$ cat src/rtl/frame_cfg_pkg.sv
// Shared constants, widths and FSM state type for the frame configuration writer.
package frame_cfg_pkg;

   // Fabric geometry
   localparam int unsigned FRAME_BITS_PER_ROW = 32;
   localparam int unsigned MAX_FRAMES_PER_COL = 20;
   localparam int unsigned NUM_ROWS           = 4;
   localparam int unsigned NUM_COLUMNS        = 4;

   // Derived widths
   localparam int unsigned WORD_W       = FRAME_BITS_PER_ROW;
   localparam int unsigned FRAME_DATA_W = NUM_ROWS * FRAME_BITS_PER_ROW;
   localparam int unsigned STROBE_W     = NUM_COLUMNS * MAX_FRAMES_PER_COL;
   localparam int unsigned COL_W        = $clog2(NUM_COLUMNS);
   localparam int unsigned FRM_W        = $clog2(MAX_FRAMES_PER_COL);
   localparam int unsigned ROW_W        = $clog2(NUM_ROWS);
   localparam int unsigned CNT_W        = 16;

   // Stream control words
   localparam logic [WORD_W-1:0] SYNC_WORD  = 32'hFAB0_FAB1;
   localparam logic [7:0]        OP_WRITE   = 8'h01;
   localparam logic [7:0]        OP_DESYNC  = 8'h02;

   // Header field positions (each field is 8 bits wide)
   localparam int unsigned HDR_FIELD_W   = 8;
   localparam int unsigned HDR_OP_LSB    = 24;
   localparam int unsigned HDR_COL_LSB   = 16;
   localparam int unsigned HDR_FRAME_LSB = 0;

   typedef enum logic [1:0] {
      IDLE   = 2'd0,
      HEADER = 2'd1,
      DATA   = 2'd2,
      STROBE = 2'd3
   } state_t;

endpackage

$ cat src/rtl/frame_config_writer_if.sv
// Bitstream word stream: valid/ready handshake carrying one 32-bit word per transfer.
//   master : drives s_data, s_valid; receives s_ready
//   slave  : receives s_data, s_valid; drives s_ready
interface frame_config_writer_if;
   import frame_cfg_pkg::*;

   logic [WORD_W-1:0] s_data;
   logic              s_valid;
   logic              s_ready;

   modport master (output s_data, output s_valid, input  s_ready);
   modport slave  (input  s_data, input  s_valid, output s_ready);
endinterface

$ cat src/rtl/frame_strobe_decoder.sv
// One-hot decode of (column, frame) into the fabric-wide FrameStrobe vector.
//   column, frame : latched frame address
//   enable        : when low the output is all zero
//   strobe_c      : bit column*MAX_FRAMES_PER_COL+frame set when enabled
module frame_strobe_decoder
   import frame_cfg_pkg::*;
(
   input  logic [COL_W-1:0]    column,
   input  logic [FRM_W-1:0]    frame,
   input  logic                enable,
   output logic [STROBE_W-1:0] strobe_c
);

   always_comb begin
      strobe_c = '0;
      for (int unsigned c = 0; c < NUM_COLUMNS; c++) begin
         for (int unsigned f = 0; f < MAX_FRAMES_PER_COL; f++) begin
            strobe_c[c*MAX_FRAMES_PER_COL + f] = enable &&
                                                 (column == COL_W'(c)) &&
                                                 (frame  == FRM_W'(f));
         end
      end
   end

endmodule

$ cat src/rtl/frame_config_writer.sv
// Frame writer: parses a SYNC/HEADER/DATA word stream, assembles one frame across
// all rows and fires a single-cycle FrameStrobe into the addressed column.
//   CLK, resetn    : clock, asynchronous active-low reset
//   s              : slave side of the bitstream word stream
//   FrameData      : row r on bits [r*32+31:r*32]
//   FrameStrobe    : one-hot strobe, high only for the single STROBE cycle
//   busy           : high outside IDLE
//   err            : sticky protocol error, cleared by reset or SYNC
//   frames_written : strobes issued, wrapping 16-bit count
module frame_config_writer
   import frame_cfg_pkg::*;
(
   input  logic                    CLK,
   input  logic                    resetn,
   frame_config_writer_if.slave    s,
   output logic [FRAME_DATA_W-1:0] FrameData,
   output logic [STROBE_W-1:0]     FrameStrobe,
   output logic                    busy,
   output logic                    err,
   output logic [CNT_W-1:0]        frames_written
);

   state_t                                    state;
   logic [NUM_ROWS-1:0][FRAME_BITS_PER_ROW-1:0] rows_q;
   logic [ROW_W-1:0]                          row_cnt;
   logic [COL_W-1:0]                          col_q;
   logic [FRM_W-1:0]                          frm_q;
   logic                                      skip_q;

   logic                    xfer;
   logic [7:0]              hdr_op;
   logic [7:0]              hdr_col;
   logic [7:0]              hdr_frame;
   logic                    addr_ok;
   logic                    last_row;
   logic [STROBE_W-1:0]     strobe_c;

   assign xfer      = s.s_valid && s.s_ready;
   assign hdr_op    = s.s_data[HDR_OP_LSB    +: HDR_FIELD_W];
   assign hdr_col   = s.s_data[HDR_COL_LSB   +: HDR_FIELD_W];
   assign hdr_frame = s.s_data[HDR_FRAME_LSB +: HDR_FIELD_W];
   assign addr_ok   = (hdr_col < 8'(NUM_COLUMNS)) && (hdr_frame < 8'(MAX_FRAMES_PER_COL));
   assign last_row  = (state == DATA) && xfer && (row_cnt == ROW_W'(NUM_ROWS - 1));
   assign FrameData = rows_q;

   // Decode is enabled on the accepting edge of the last row so the registered strobe
   // lands exactly in the STROBE cycle.
   frame_strobe_decoder u_decoder (
      .column   (col_q),
      .frame    (frm_q),
      .enable   (last_row && !skip_q),
      .strobe_c (strobe_c)
   );

   // Protocol FSM with all outputs registered
   always_ff @(posedge CLK or negedge resetn) begin
      if (!resetn) begin
         state          <= IDLE;
         rows_q         <= '0;
         row_cnt        <= '0;
         col_q          <= '0;
         frm_q          <= '0;
         skip_q         <= 1'b0;
         FrameStrobe    <= '0;
         busy           <= 1'b0;
         err            <= 1'b0;
         frames_written <= '0;
         s.s_ready      <= 1'b0;
      end else begin
         s.s_ready   <= 1'b1;
         FrameStrobe <= strobe_c;
         case (state)
            IDLE: begin
               if (xfer && (s.s_data == SYNC_WORD)) begin
                  err   <= 1'b0;
                  state <= HEADER;
                  busy  <= 1'b1;
               end
            end
            HEADER: begin
               if (xfer) begin
                  if (hdr_op == OP_WRITE) begin
                     // Out-of-range address still consumes the data words, in skip mode
                     col_q   <= COL_W'(hdr_col);
                     frm_q   <= FRM_W'(hdr_frame);
                     skip_q  <= !addr_ok;
                     row_cnt <= '0;
                     state   <= DATA;
                     if (!addr_ok) err <= 1'b1;
                  end else if (hdr_op == OP_DESYNC) begin
                     state <= IDLE;
                     busy  <= 1'b0;
                  end else if (s.s_data != SYNC_WORD) begin
                     err   <= 1'b1;
                     state <= IDLE;
                     busy  <= 1'b0;
                  end
               end
            end
            DATA: begin
               if (xfer) begin
                  if (!skip_q) rows_q[row_cnt] <= s.s_data;
                  if (row_cnt == ROW_W'(NUM_ROWS - 1)) begin
                     if (skip_q) begin
                        state <= HEADER;
                     end else begin
                        state          <= STROBE;
                        s.s_ready      <= 1'b0;
                        frames_written <= frames_written + CNT_W'(1);
                     end
                  end else begin
                     row_cnt <= row_cnt + ROW_W'(1);
                  end
               end
            end
            STROBE: begin
               state <= HEADER;
            end
            default: begin
               state <= IDLE;
               busy  <= 1'b0;
            end
         endcase
      end
   end

endmodule
$ cat src/flat_wrapper.sv
// flat-port wrapper written by rule: the top's interface ports become plain ports
module frame_config_writer_flat import frame_cfg_pkg::*;
  (CLK, resetn, FrameData, FrameStrobe, busy, err, frames_written, s_s_data, s_s_valid, s_s_ready);
  frame_config_writer_if s_i ();
  input  logic CLK;
  input  logic resetn;
  output logic [FRAME_DATA_W-1:0] FrameData;
  output logic [STROBE_W-1:0] FrameStrobe;
  output logic busy;
  output logic err;
  output logic [CNT_W-1:0] frames_written;
  input wire logic [$bits(s_i.s_data)-1:0] s_s_data;
  input wire logic [$bits(s_i.s_valid)-1:0] s_s_valid;
  output wire logic [$bits(s_i.s_ready)-1:0] s_s_ready;
  assign s_i.s_data = s_s_data;
  assign s_i.s_valid = s_s_valid;
  assign s_s_ready = s_i.s_ready;
  frame_config_writer u_core (.CLK(CLK), .resetn(resetn), .s(s_i), .FrameData(FrameData), .FrameStrobe(FrameStrobe), .busy(busy), .err(err), .frames_written(frames_written));
endmodule
$ cat config.mk
export PLATFORM = ihp-sg13g2
export DESIGN_NAME = frame_config_writer_flat
export DESIGN_NICKNAME = d
export VERILOG_FILES = /design/src/rtl/frame_cfg_pkg.sv /design/src/rtl/frame_config_writer_if.sv /design/src/rtl/frame_strobe_decoder.sv /design/src/rtl/frame_config_writer.sv /design/src/flat_wrapper.sv
export SDC_FILE = /design/constraint.sdc
export NUM_CORES = 1
export LEC_CHECK = 0
export ABC_CLOCK_PERIOD_IN_PS = 3800
export BUFFER_PORTS_ARGS = -buffer_cell sg13g2_buf_4
export CORE_MARGIN = 17
export CORE_UTILIZATION = 45
export DETAILED_ROUTE_END_ITERATION = 10
export GPL_TIMING_DRIVEN = 0
export PLACE_DENSITY = 0.72
export SLEW_MARGIN = 0
export SYNTH_ARGS = -nofsm -noshare
export SYNTH_HDL_FRONTEND = slang
export SYNTH_SLANG_ARGS = --single-unit
$ cat constraint.sdc
create_clock -name CLK -period 3.8 [get_ports CLK]
set_clock_uncertainty 0.05 [all_clocks]
set_input_delay 0.38 -clock CLK [delete_from_list [all_inputs] [get_ports CLK]]
set_output_delay 0.38 -clock CLK [all_outputs]
set_load 0.005 [all_outputs]
## Yosys cells after proc, flatten, opt, wreduce, memory -nomap -nowiden

Index checks and enable logic that the tools add are counted.
W data, S select, Z words.

- Input bits: 35
- Output and inout port bits: 227
- Register bits after elaboration: 239

- Equality and inequality tests: 42
- Bitwise operators: 1
- Multiplexer cells: 34
- Reduce and logical (&&, ||, !) cells: 105
- $add $sub $neg: 2
- Magnitude comparators: 4

Operators by type and width:

| cell | number |
|---|---|
| $bwmux W128 | 1 |
| $logic_and A1 B1 Y1 | 91 |
| $demux W32 S2 | 1 |
| $eq A5 B4 Y1 const B | 8 |
| $eq A32 B32 Y1 const B | 1 |
| $mux W32 | 1 |
| $ne A32 B32 Y1 const B | 1 |
| $mux W2 | 12 |
| $eq A5 B3 Y1 const B | 4 |
| $eq A5 B5 Y1 const B | 4 |
| $add A16 B1 Y16 const B | 1 |
| $mux W1 | 15 |
| $reduce_and A5 Y1 | 3 |
| $eq A2 B2 Y1 const B | 5 |
| $eq A5 B2 Y1 const B | 2 |
| $eq A8 B1 Y1 const B | 1 |
| $eq A8 B2 Y1 const B | 1 |
| $lt A8 B3 Y1 const B | 1 |
| $lt A8 B5 Y1 const B | 1 |
| $ne A2 B1 Y1 const B | 4 |
| $pmux W2 S4 | 1 |
| $ne A2 B2 Y1 const B | 3 |
| $ne A3 B1 Y1 const B | 2 |
| $reduce_and A3 Y1 | 2 |
| 17 further kinds | 22 |

## Depth between registers and ports, before layout

Gate-level depths: netlist (run 1).

- Depth after elaboration: 6
- Gate-level depth with buffers: 9

## Cells and area by module

A second synthesis (run 1) with hierarchy kept.

- Cell total of the unflattened synthesis: 632
- Area total of the unflattened synthesis: 17,273.1 um^2

Modules (own cells, without submodules):

| module | seq. area each (um^2) | area each (um^2) | times used | cells each |
|---|---|---|---|---|
| frame_config_writer | 11,708.3 | 15,524.0 | 1 | 502 |
| frame_strobe_decoder | 0.0 | 1,749.1 | 1 | 130 |

## Worst setup path before layout (run 1)

OpenSTA, ideal clock, no wires.

- Path kind: input to register
- Start point: input port s_s_data[30]
- End point: register u_core.skip_q
- Stages: 6
- Data arrival time: 1.349 ns
- Setup slack: 2.278 ns
- Buffers on the path: 2
- Library setup time: 0.123 ns
- Cells stage by stage: nor4_1 > nand4_1 > buf_1 > nor2_1 > buf_1 > mux2_1

- Word-level cells in the longest chain between the ends: 2

RTL lines:

| element | RTL line | RTL |
|---|---|---|
| start, declared | flat_wrapper.sv:12 | `input wire logic [$bits(s_i.s_data)-1:0] s_s_data;` |
| $eq A8 B1 Y1 | frame_config_writer.sv:82 | `if (hdr_op == OP_WRITE) begin` |
| $reduce_and A3 Y1 (no source line) | -- |  |
| end signal, assigned | frame_config_writer.sv:86 | `skip_q <= !addr_ok;` |
| end, declared | frame_config_writer.sv:28 | `logic skip_q;` |

No other way between the ends.
A chain may end at the register's enable or synchronous reset.

## Final worst setup path (run 1)

- Start point: register u_core.state[0]
- End point: register u_core.rows_q, in the netlist u_core.FrameData[102]

- Word-level cells in the longest chain between the ends: 2

RTL lines:

| element | RTL line | RTL |
|---|---|---|
| start, declared | frame_config_writer.sv:23 | `state_t state;` |
| start signal, assigned | frame_config_writer.sv:58 | `state <= IDLE;` |
| start signal, assigned | frame_config_writer.sv:76 | `state <= HEADER;` |
| start signal, assigned | frame_config_writer.sv:88 | `state <= DATA;` |
| $eq A2 B2 Y1 | frame_config_writer.sv:72 | `case (state)` |
| $reduce_and A3 Y1 (no source line) | -- |  |
| end signal, assigned by index | frame_config_writer.sv:102 | `if (!skip_q) rows_q[row_cnt] <= s.s_data;` |
| end, declared | frame_config_writer.sv:24 | `logic [NUM_ROWS-1:0][FRAME_BITS_PER_ROW-1:0] rows_q;` |

No other way between the ends.

==> impl_metrics.env, run 1 <==
export IMPL_holdWs_ns=0.236
export IMPL_clkTransAtPathRegs_ns=0.02
export IMPL_p_leak_uw=1.02
export IMPL_cp_arrival_ns=2.24
export IMPL_io_buffers=258
export IMPL_critPathCaptureType="flip-flop"
export IMPL_area_growth_pct=36.0
export IMPL_drt_initial_drc_count=229
export IMPL_cts_setup_buffers=0
export IMPL_min_period_ns=2.12
export IMPL_antenna_found_initial=0
export IMPL_cpMaxStageDelayCell="nor4_2"
export IMPL_path_cells="buf_4 > buf_1 > nand3b_1 > nor4_2 > inv_2 > buf_2 > buf_1 > buf_1 > buf_1 > mux2_1"
export IMPL_synth_top_cell_area_share_pct=71.5
export IMPL_ant_nets=0
export IMPL_rrSetupSlack_ns=1.68
export IMPL_relSlewSlack_pct=83.7
export IMPL_tap_cells=0
export IMPL_synth_cells=630
export IMPL_vias=5886
export IMPL_grt_pass1_wl_um=54000
export IMPL_peakVddDrop_mv=3.27
export IMPL_drv_slew=0
export IMPL_power_uw=5630
export IMPL_max_freq_mhz=472
export IMPL_track_usage_pct=9.54
export IMPL_syn_cell_area_mm2=0.0164
export IMPL_cts_tree="done"
export IMPL_synthTopCellsByCount="239 x dfrbpq_1, 134 x mux2_1, 95 x nor2_1"
export IMPL_grt_ovfl_total=0
export IMPL_row_count=49
export IMPL_ys_ff_latch=239
export IMPL_synthTopCellsByArea="dfrbpq_1 71%, mux2_1 15%, nor2_1 4.2%"
export IMPL_setup_tns_ns=0
export IMPL_dp_hpwl_um=28900
export IMPL_htreeDepth=3
export IMPL_yosysWarnings=1
export IMPL_synth_flop_cell="dfrbpq_1"
export IMPL_critPathMaxFanout=8
export IMPL_die_x_um=225
export IMPL_layout_drive_gt1_share_pct=31.5
export IMPL_holdPathEnd="u_core.frames_written[15]"
export IMPL_tightest_slew_ns=0.407
export IMPL_p_per_area_mw_per_mm2=253
export IMPL_ff2ff_path_depth=10
export IMPL_crit_top_cell="buf_1"
export IMPL_drv_fanout=0
export IMPL_n_antenna_cell=0
export IMPL_r2r_start="u_core.state[0]"
export IMPL_rsz0062_at_grt="no"
export IMPL_seq_area_frac_synth_pct=71.5
export IMPL_route_detailed_drc=0
export IMPL_syn_nets=665
export IMPL_cp_slowest_stage_delay_ns=0.34
export IMPL_synth_most_common_cell="dfrbpq_1"
export IMPL_first_pass_iters=4
export IMPL_grt_max_degree=9
export IMPL_drv_cap=0
export IMPL_finalHoldViolCount=0
export IMPL_r2r_end="u_core.FrameData[102]"
export IMPL_vias_per_cell=5.91
export IMPL_min_path_type="flip-flop to flip-flop"
export IMPL_cts_resized=0
export IMPL_clkLatencyLatePin_ns=0.28
export IMPL_min_from="u_core.frames_written[15]"
export IMPL_die_h_um=225
export IMPL_cts_made_buffers=39
export IMPL_clock_path_buffers=3
export IMPL_synth_largest_area_cell="dfrbpq_1"
export IMPL_pin_count=262
export IMPL_setup_violations=0
export IMPL_initial_utilization_pct=46.5
export IMPL_grt_pass1_vias=6569
export IMPL_run_status="finished clean"
export IMPL_synth_cell_types=28
export IMPL_globalplace_congestion=0.568
export IMPL_finalNetCount=1030
export IMPL_startpoint_type="flip-flop"
export IMPL_hold_buffers=0
export IMPL_clkSinkCount=239
export IMPL_die_area_mm2=0.0505
export IMPL_holdPathStages=1
export IMPL_post_drt_wl_per_cell_um=36.6
export IMPL_crit_type="flip-flop to flip-flop"
export IMPL_cts_root_buf="buf_8"
export IMPL_min_period_over_period_pct=55.8
export IMPL_cp_required_ns=3.92
export IMPL_wirelength_um=36400
export IMPL_avgSynthCellArea_um2=26.0
export IMPL_core_mm2=0.0352
-- routing by layer --
layer	vias to the layer above	routed length [µm]	GRT usage, %	part of all wire (%)
Metal1	3065	-	-	-
Metal2	2773	18100	21.9	50
Metal3	48	18000	16.6	49
Metal4	0	348	0.216	0.95
Metal5	-	0	0	0
-- worst max-delay path: cells and delay by family (launching register included) --
family	cells	cell delay [ns]
DFF	1	0.16
and+or+nand+nor	2	0.53
muxes	1	0.20
buffers and inverters	7	1.06
-- final cells by class --
cell class                      count  area, µm²
Multi-Input combinational cell    353       4380
Buffer                             31        250
Sequential cell                   239      11700
Clock buffer                       41       1660
Clock inverter                      1       5.44
Inverter                            7       39.9
Fill cell                        1570      12900
Timing Repair Buffer              324       4220
-- cell usage in the layout (no fill, tap or decap), types with 10 or more instances in the layout --
| master | instances |
|---|---|
| buf_4 | 259 |
| dfrbpq_1 | 239 |
| mux2_1 | 134 |
| nor2_1 | 95 |
| buf_1 | 86 |
| buf_16 | 32 |
| nand2_1 | 29 |
| xnor2_1 | 12 |
| nand3_1 | 11 |
| nand4_1 | 11 |
| buf_2 | 10 |
-- worst max-delay path by stage --
stage / start / endpoint / slack, ns
global placement: resetn / u_core.FrameStrobe[37] / 1.60
detailed placement: s_s_valid / u_core.FrameData[111] / 1.59
global route: u_core.state[0] / u_core.FrameData[108] / 1.51
CTS: u_core.state[0] / u_core.FrameData[102] / 1.64
floorplan: s_s_data[30] / u_core.skip_q / 2.28
finish: u_core.state[0] / u_core.FrameData[102] / 1.68
-- power by group --
part	internal [µW]	total (µW)	switching, µW
registers	3410	3420	4.23
clock network	1400	2110	710
logic	37.9	109	71.3
-- through the flow --
stage / instances / instance area (µm²) / setup WS, ns / utilization (%)
6_report: 996 / 22300 / 1.68 / 63.3
5_1_grt: 996 / 22300 / 1.51 / 63.3
4_1_cts: 996 / 22300 / 1.64 / 63.3
3_5_place_dp: 954 / 20600 / 1.59 / 58.5
3_3_place_gp: 888 / 20100 / 1.60 / 57.2
2_1_floorplan: 630 / 16400 / 2.28 / -
-- sequential cells by signal (all words and copies together), names as in the netlist --
register and count:
u_core.err 1, u_core.row_cnt 2, u_core.FrameStrobe 80, u_core.FrameData 128, u_core.col_q 2, u_core.frames_written 16
u_core.frm_q 5, u_core.busy 1, u_core.state 2, u_core.skip_q 1, u_core.s.s_ready 1
-- cells by family (layout without fill, tap and decap cells) --
| family | count (synthesis) | count (layout) | share of synthesized area, % |
|---|---|---|---|
| simple gates | 187 | 187 | 9.53 |
| compound gates | 16 | 16 | 0.964 |
| mux | 134 | 134 | 14.8 |
| flops | 239 | 239 | 71.5 |
| buf+inv | 38 | 404 | 1.77 |
| xor+xnor | 16 | 16 | 1.42 |
Note: power is estimated with default switching activity, not from simulation.
==> run 2: changes to the inputs <==
--- a/config.mk
+++ b/config.mk
@@ -5,13 +5,13 @@
 export SDC_FILE = /design/constraint.sdc
 export NUM_CORES = 1
 export LEC_CHECK = 0
-export ABC_CLOCK_PERIOD_IN_PS = 3800
+export ABC_CLOCK_PERIOD_IN_PS = 1800
 export BUFFER_PORTS_ARGS = -buffer_cell sg13g2_buf_4
 export CORE_MARGIN = 17
 export CORE_UTILIZATION = 45
 export DETAILED_ROUTE_END_ITERATION = 10
 export GPL_TIMING_DRIVEN = 0
-export PLACE_DENSITY = 0.72
+export PLACE_DENSITY = 0.75
 export SLEW_MARGIN = 0
 export SYNTH_ARGS = -nofsm -noshare
 export SYNTH_HDL_FRONTEND = slang
==> constraint.sdc (replaced) <==
create_clock -name CLK -period 1.8 [get_ports CLK]
set_clock_uncertainty 0.05 [all_clocks]
set_input_delay 0.18 -clock CLK [delete_from_list [all_inputs] [get_ports CLK]]
set_output_delay 0.18 -clock CLK [all_outputs]
set_load 0.005 [all_outputs]
==> impl_metrics.env, run 2 (synthesis gave the netlist of run 1 again) <==
export IMPL_cts_root_buf="buf_8"
export IMPL_p_per_area_mw_per_mm2=531
export IMPL_cts_made_buffers=39
export IMPL_min_path_type="input port to flip-flop"
export IMPL_layoutNonFillerInstCount=999
export IMPL_run_status="finished clean"
export IMPL_startpoint_type="flip-flop"
export IMPL_clkSinkCount=239
export IMPL_finalHoldViolCount=0
export IMPL_rsz0062_at_grt="no"
export IMPL_grt_pass1_wl_um=54500
export IMPL_p_int_uw=10200
export IMPL_wl_metal3_um=17800
export IMPL_io_buffers=258
export IMPL_vias=5847
export IMPL_p_sw_uw=1670
export IMPL_setup_tns_ns=0
export IMPL_ant_nets=0
export IMPL_pwr_share_clk_pct=37.4
export IMPL_crit_top_cell="buf_2"
export IMPL_clock_path_buffers=3
export IMPL_crit_family="buffers and inverters"
export IMPL_setup_violations=0
export IMPL_dr_wl_metal4_um=180
export IMPL_drt_initial_drc_count=224
export IMPL_n_antenna_cell=0
export IMPL_route_detailed_drc=0
export IMPL_grt_ovfl_total=0
export IMPL_final_cell_mix="266 x buf_4, 239 x dfrbpq_1, 134 x mux2_1"
export IMPL_tightest_slew_ns=0.407
export IMPL_row_count=49
export IMPL_clkLatencyLatePin_ns=0.29
export IMPL_power_uw=11900
export IMPL_critPathBufInv=9
export IMPL_drv_fanout=0
export IMPL_p_leak_uw=1.01
export IMPL_track_usage_pct=9.55
export IMPL_clkTransAtPathRegs_ns=0.03
export IMPL_relSlewSlack_pct=83.8
export IMPL_holdWs_ns=0.0494
export IMPL_path_depth=14
export IMPL_hold_buffers=0
export IMPL_wirelength_um=36900
export IMPL_initial_utilization_pct=46.5
export IMPL_vias_per_cell=5.85
export IMPL_grt_pass1_vias=6678
export IMPL_die_area_mm2=0.0505
export IMPL_cp_arrival_ns=1.79
export IMPL_wl_metal2_um=18900
export IMPL_critPathMaxFanout=8
export IMPL_min_period_ns=1.69
export IMPL_antenna_found_initial=0
export IMPL_post_drt_wl_per_cell_um=36.9
export IMPL_tap_cells=0
export IMPL_die_h_um=225
export IMPL_ff2ff_path_depth=14
export IMPL_htreeDepth=3
export IMPL_final_common_cell="buf_4"
export IMPL_min_period_over_period_pct=93.7
export IMPL_core_mm2=0.0352
export IMPL_peakVddDrop_mv=8.78
export IMPL_cts_tree="done"
export IMPL_cp_slowest_stage_delay_ns=0.17
export IMPL_die_x_um=225
export IMPL_cp_required_ns=1.91
export IMPL_cpMaxStageDelayCell="dfrbpq_1"
export IMPL_crit_type="flip-flop to flip-flop"
export IMPL_first_pass_iters=4
export IMPL_p_comb_share_pct=2.0
export IMPL_dp_cells=952
export IMPL_grt_max_degree=9
export IMPL_finalNetCount=1033
export IMPL_drv_cap=0
export IMPL_globalplace_congestion=0.579
export IMPL_netSwitchingFraction_pct=14.0
export IMPL_seqPwrFrac_pct=60.6
export IMPL_drv_slew=0
export IMPL_pin_count=262
export IMPL_layout_drive_gt1_share_pct=34.0
export IMPL_area_growth_pct=36.8
export IMPL_critPathCaptureType="flip-flop"
export IMPL_largest_reg_flops=128
export IMPL_holdPathStages=2
export IMPL_dp_hpwl_um=29000
export IMPL_max_freq_mhz=593
export IMPL_path_cells="buf_4 > buf_4 > nand3b_1 > buf_2 > nor4_2 > buf_2 > inv_2 > buf_2 > buf_8 > nor2_2 > nand2b_1 > buf_2 > buf_4 > nor2_1"
## run 2: worst register-to-register path, stage delays in order (launching register included)
cell and delay, ns:
dfrbpq_1 0.17, buf_4 0.07, buf_4 0.09, nand3b_1 0.12, buf_2 0.11, nor4_2 0.13
buf_2 0.13, inv_2 0.04, buf_2 0.10, buf_8 0.10, nor2_2 0.08, nand2b_1 0.09
buf_2 0.11, buf_4 0.11, nor2_1 0.06
## run 2: path summary, 6_finish.rpt
check / to / from / slack, ns
min in group asynchronous: u_core.state[1] / resetn / 0.20
worst min register to register: u_core.frames_written[15] / u_core.frames_written[15] / 0.24
max in group asynchronous: u_core.FrameData[59] / resetn / 0.39
worst max register to register: u_core.FrameStrobe[3] / u_core.state[0] / 0.11
worst max-delay path: u_core.FrameStrobe[3] / u_core.state[0] / 0.11
worst min-delay path: u_core.FrameData[46] / s_s_data[14] / 0.05
## run 2: what timing repair did
| action | CTS | global route |
|---|---|---|
| cloned | 0 | 0 |
| resized for setup | 16 | 20 |
| setup buffers | 5 | 0 |
| endpoints found under the setup margin | 139 | 95 |
| pin swaps | 1 | 0 |
| endpoints found under the hold margin | 0 | 0 |
## run 2: power groups by stage
| stage | Combinational (µW) | Clock, µW | Sequential, µW |
|---|---|---|---|
| CTS | 234 | 4490 | 7210 |
| detailed placement | 230 | 0 | 7270 |
| global placement | 202 | 0 | 7290 |
| finish | 233 | 4460 | 7210 |
| global route | 254 | 4680 | 7210 |
| floorplan | 41.1 | 0 | 7270 |
## run 2: through the flow
stage | cell area [µm²] | util, % | worst slack [ns]
after floorplan | 16400 | - | 0.417
after global placement | 20100 | 57.2 | -0.196
after detailed placement | 20600 | 58.5 | -0.390
after CTS | 22300 | 63.4 | 0.0335
after global routing | 22400 | 63.7 | 0.00653
final | 22400 | 63.7 | 0.114
## run 2: layout make-up
class	instances	area, µm²
clock buffer	41	1660
fill	1591	12800
inverter	7	39.9
timing repair buffer	327	4350
sequential	239	11700
buffer	31	250
multi-input combinational	353	4390
clock inverter	1	5.44
## run 2: routing by layer
| layer | GRT usage (%) | part of all wire [%] | up-vias |
|---|---|---|---|
| Metal1 | - | - | 3068 |
| Metal2 | 22.3 | 51 | 2747 |
| Metal3 | 16.5 | 48 | 32 |
| Metal4 | 0 | 0.49 | 0 |
| Metal5 | 0 | 0 | - |
==> run 3: changes to the inputs <==
--- a/config.mk
+++ b/config.mk
@@ -12,6 +12,7 @@
 export DETAILED_ROUTE_END_ITERATION = 10
 export GPL_TIMING_DRIVEN = 0
 export PLACE_DENSITY = 0.75
+export RECOVER_POWER = 25
 export SLEW_MARGIN = 0
 export SYNTH_ARGS = -nofsm -noshare
 export SYNTH_HDL_FRONTEND = slang
==> impl_metrics.env, run 3 (synthesis gave the netlist of run 1 again) <==
export IMPL_clkLatencyLatePin_ns=0.29
export IMPL_dp_cells=952
export IMPL_critPathCaptureType="flip-flop"
export IMPL_drv_cap=0
export IMPL_cp_arrival_ns=1.79
export IMPL_final_cell_mix="239 x dfrbpq_1, 184 x buf_4, 134 x mux2_1"
export IMPL_critPathLaunch="u_core.state[0]"
export IMPL_row_count=49
export IMPL_htreeDepth=3
export IMPL_relSlewSlack_pct=84.4
export IMPL_holdPathStages=2
export IMPL_rsz0062_at_grt="no"
export IMPL_cp_required_ns=1.91
export IMPL_grt_ovfl_total=0
export IMPL_finalNetCount=1033
export IMPL_io_buffers=258
export IMPL_wl_metal2_um=18300
export IMPL_wirelength_um=36700
export IMPL_area_growth_pct=35.9
export IMPL_min_period_over_period_pct=93.6
export IMPL_post_drt_wl_per_cell_um=36.7
export IMPL_grt_pass1_wl_um=54500
export IMPL_run_status="finished clean"
export IMPL_cts_made_buffers=39
export IMPL_ff2ff_path_depth=14
export IMPL_tightest_slew_ns=0.392
export IMPL_cts_tree="done"
export IMPL_cpMaxStageDelayCell="dfrbpq_1"
export IMPL_vias_per_cell=5.86
export IMPL_core_mm2=0.0352
export IMPL_min_path_type="input port to flip-flop"
export IMPL_crit_top_cell="buf_2"
export IMPL_cp_slowest_stage_delay_ns=0.17
export IMPL_clock_path_buffers=3
export IMPL_dr_wl_metal4_um=703
export IMPL_max_freq_mhz=593
export IMPL_critPathMaxFanout=8
export IMPL_min_period_ns=1.69
export IMPL_path_cells="buf_4 > buf_4 > nand3b_1 > buf_2 > nor4_2 > buf_2 > inv_2 > buf_2 > buf_8 > nor2_2 > nand2b_1 > buf_2 > buf_4 > nor2_1"
export IMPL_vias=5858
export IMPL_place_ws_ns=-0.390
export IMPL_p_per_area_mw_per_mm2=535
export IMPL_critPathBufInv=9
export IMPL_n_antenna_cell=0
export IMPL_globalplace_congestion=0.579
export IMPL_grt_max_degree=9
export IMPL_drv_fanout=0
export IMPL_clkSinkCount=239
export IMPL_clkTransAtPathRegs_ns=0.03
export IMPL_layoutNonFillerInstCount=999
export IMPL_die_x_um=225
export IMPL_finalHoldViolCount=0
export IMPL_antenna_found_initial=0
export IMPL_drt_initial_drc_count=207
export IMPL_dp_hpwl_um=29000
export IMPL_die_h_um=225
export IMPL_startpoint_type="flip-flop"
export IMPL_final_common_cell="dfrbpq_1"
export IMPL_setup_tns_ns=0
export IMPL_largest_reg_flops=128
export IMPL_crit_type="flip-flop to flip-flop"
export IMPL_grt_pass1_vias=6678
export IMPL_ant_nets=0
export IMPL_cts_root_buf="buf_8"
export IMPL_die_area_mm2=0.0505
export IMPL_min_from="s_s_data[14]"
export IMPL_track_usage_pct=9.55
export IMPL_setup_violations=0
export IMPL_wl_metal3_um=17700
export IMPL_initial_utilization_pct=46.5
export IMPL_layout_drive_gt1_share_pct=25.8
export IMPL_path_depth=14
export IMPL_pin_count=262
export IMPL_tap_cells=0
export IMPL_peakVddDrop_mv=8.67
export IMPL_route_detailed_drc=0
export IMPL_r2r_start="u_core.state[0]"
export IMPL_drv_slew=0
export IMPL_crit_family="buffers and inverters"
export IMPL_fin_ws_ns=0.114
export IMPL_p_leak_uw=0.999
export IMPL_first_pass_iters=4
run 3: cell types whose count changed in the layout (fill, tap and decap cells not counted):
cell / delta
buf_1: +21
buf_4: -82
dlygate4sd2_1: +61
run 3: worst paths after layout:
check | endpoint | slack [ns]
max | u_core.FrameStrobe[3] | 0.11
min | u_core.FrameData[46] | 0.05
max reg2reg | u_core.FrameStrobe[3] | 0.11
min reg2reg | u_core.frames_written[15] | 0.24
max in group asynchronous | u_core.FrameData[59] | 0.35
min in group asynchronous | u_core.state[1] | 0.24
run 3: worst reg2reg max path, stage delays in order, from the launching register on:
cell      delay [ns]
dfrbpq_1        0.17
buf_4           0.07
buf_4           0.09
nand3b_1        0.12
buf_2           0.11
nor4_2          0.13
buf_2           0.13
inv_2           0.04
buf_2           0.10
buf_8           0.10
nor2_2          0.08
nand2b_1        0.09
buf_2           0.12
buf_4           0.11
nor2_1          0.06
run 3: metrics by stage:
step / instance area [µm²] / power (µW) / hold slack, ns / utilization (%)
floorplan: 16400 / 7310 / 0.218 / -
global placement: 20100 / 7490 / 0.224 / 57.2
detailed placement: 20600 / 7500 / 0.233 / 58.5
CTS: 22300 / 11900 / 0.0284 / 63.4
global route: 22300 / 12100 / 0.0195 / 63.2
finish: 22300 / 11900 / 0.0509 / 63.2
run 3: layout make-up:
class,count,area [µm²]
Sequential cell,239,11700
Buffer,31,250
Clock buffer,41,1660
Multi-Input combinational cell,353,4390
Inverter,7,39.9
Clock inverter,1,5.44
Timing Repair Buffer,327,4200
Fill cell,1609,12900
run 3: timing repair:
item / in CTS / in global routing
setup buffers: 5 / 0
setup endpoints to repair: 139 / 95
hold buffers: 0 / 0
gates resized for setup: 16 / 20
pin swaps: 1 / 0
gates cloned: 0 / 0
run 3: report_power, final:
part           total, µW  internal [µW]  switching (µW)
Sequential          7210           7200            9.04
Clock               4460           2950            1510
Combinational        232           80.8             151
Total              11900          10200            1670
run 3: per-layer routing:
| metal | part of all wire, % | global-route usage, % |
|---|---|---|
| Metal2 | 50 | 22.3 |
| Metal3 | 48 | 16.5 |
| Metal4 | 1.9 | 0 |
| Metal5 | 0 | 0 |
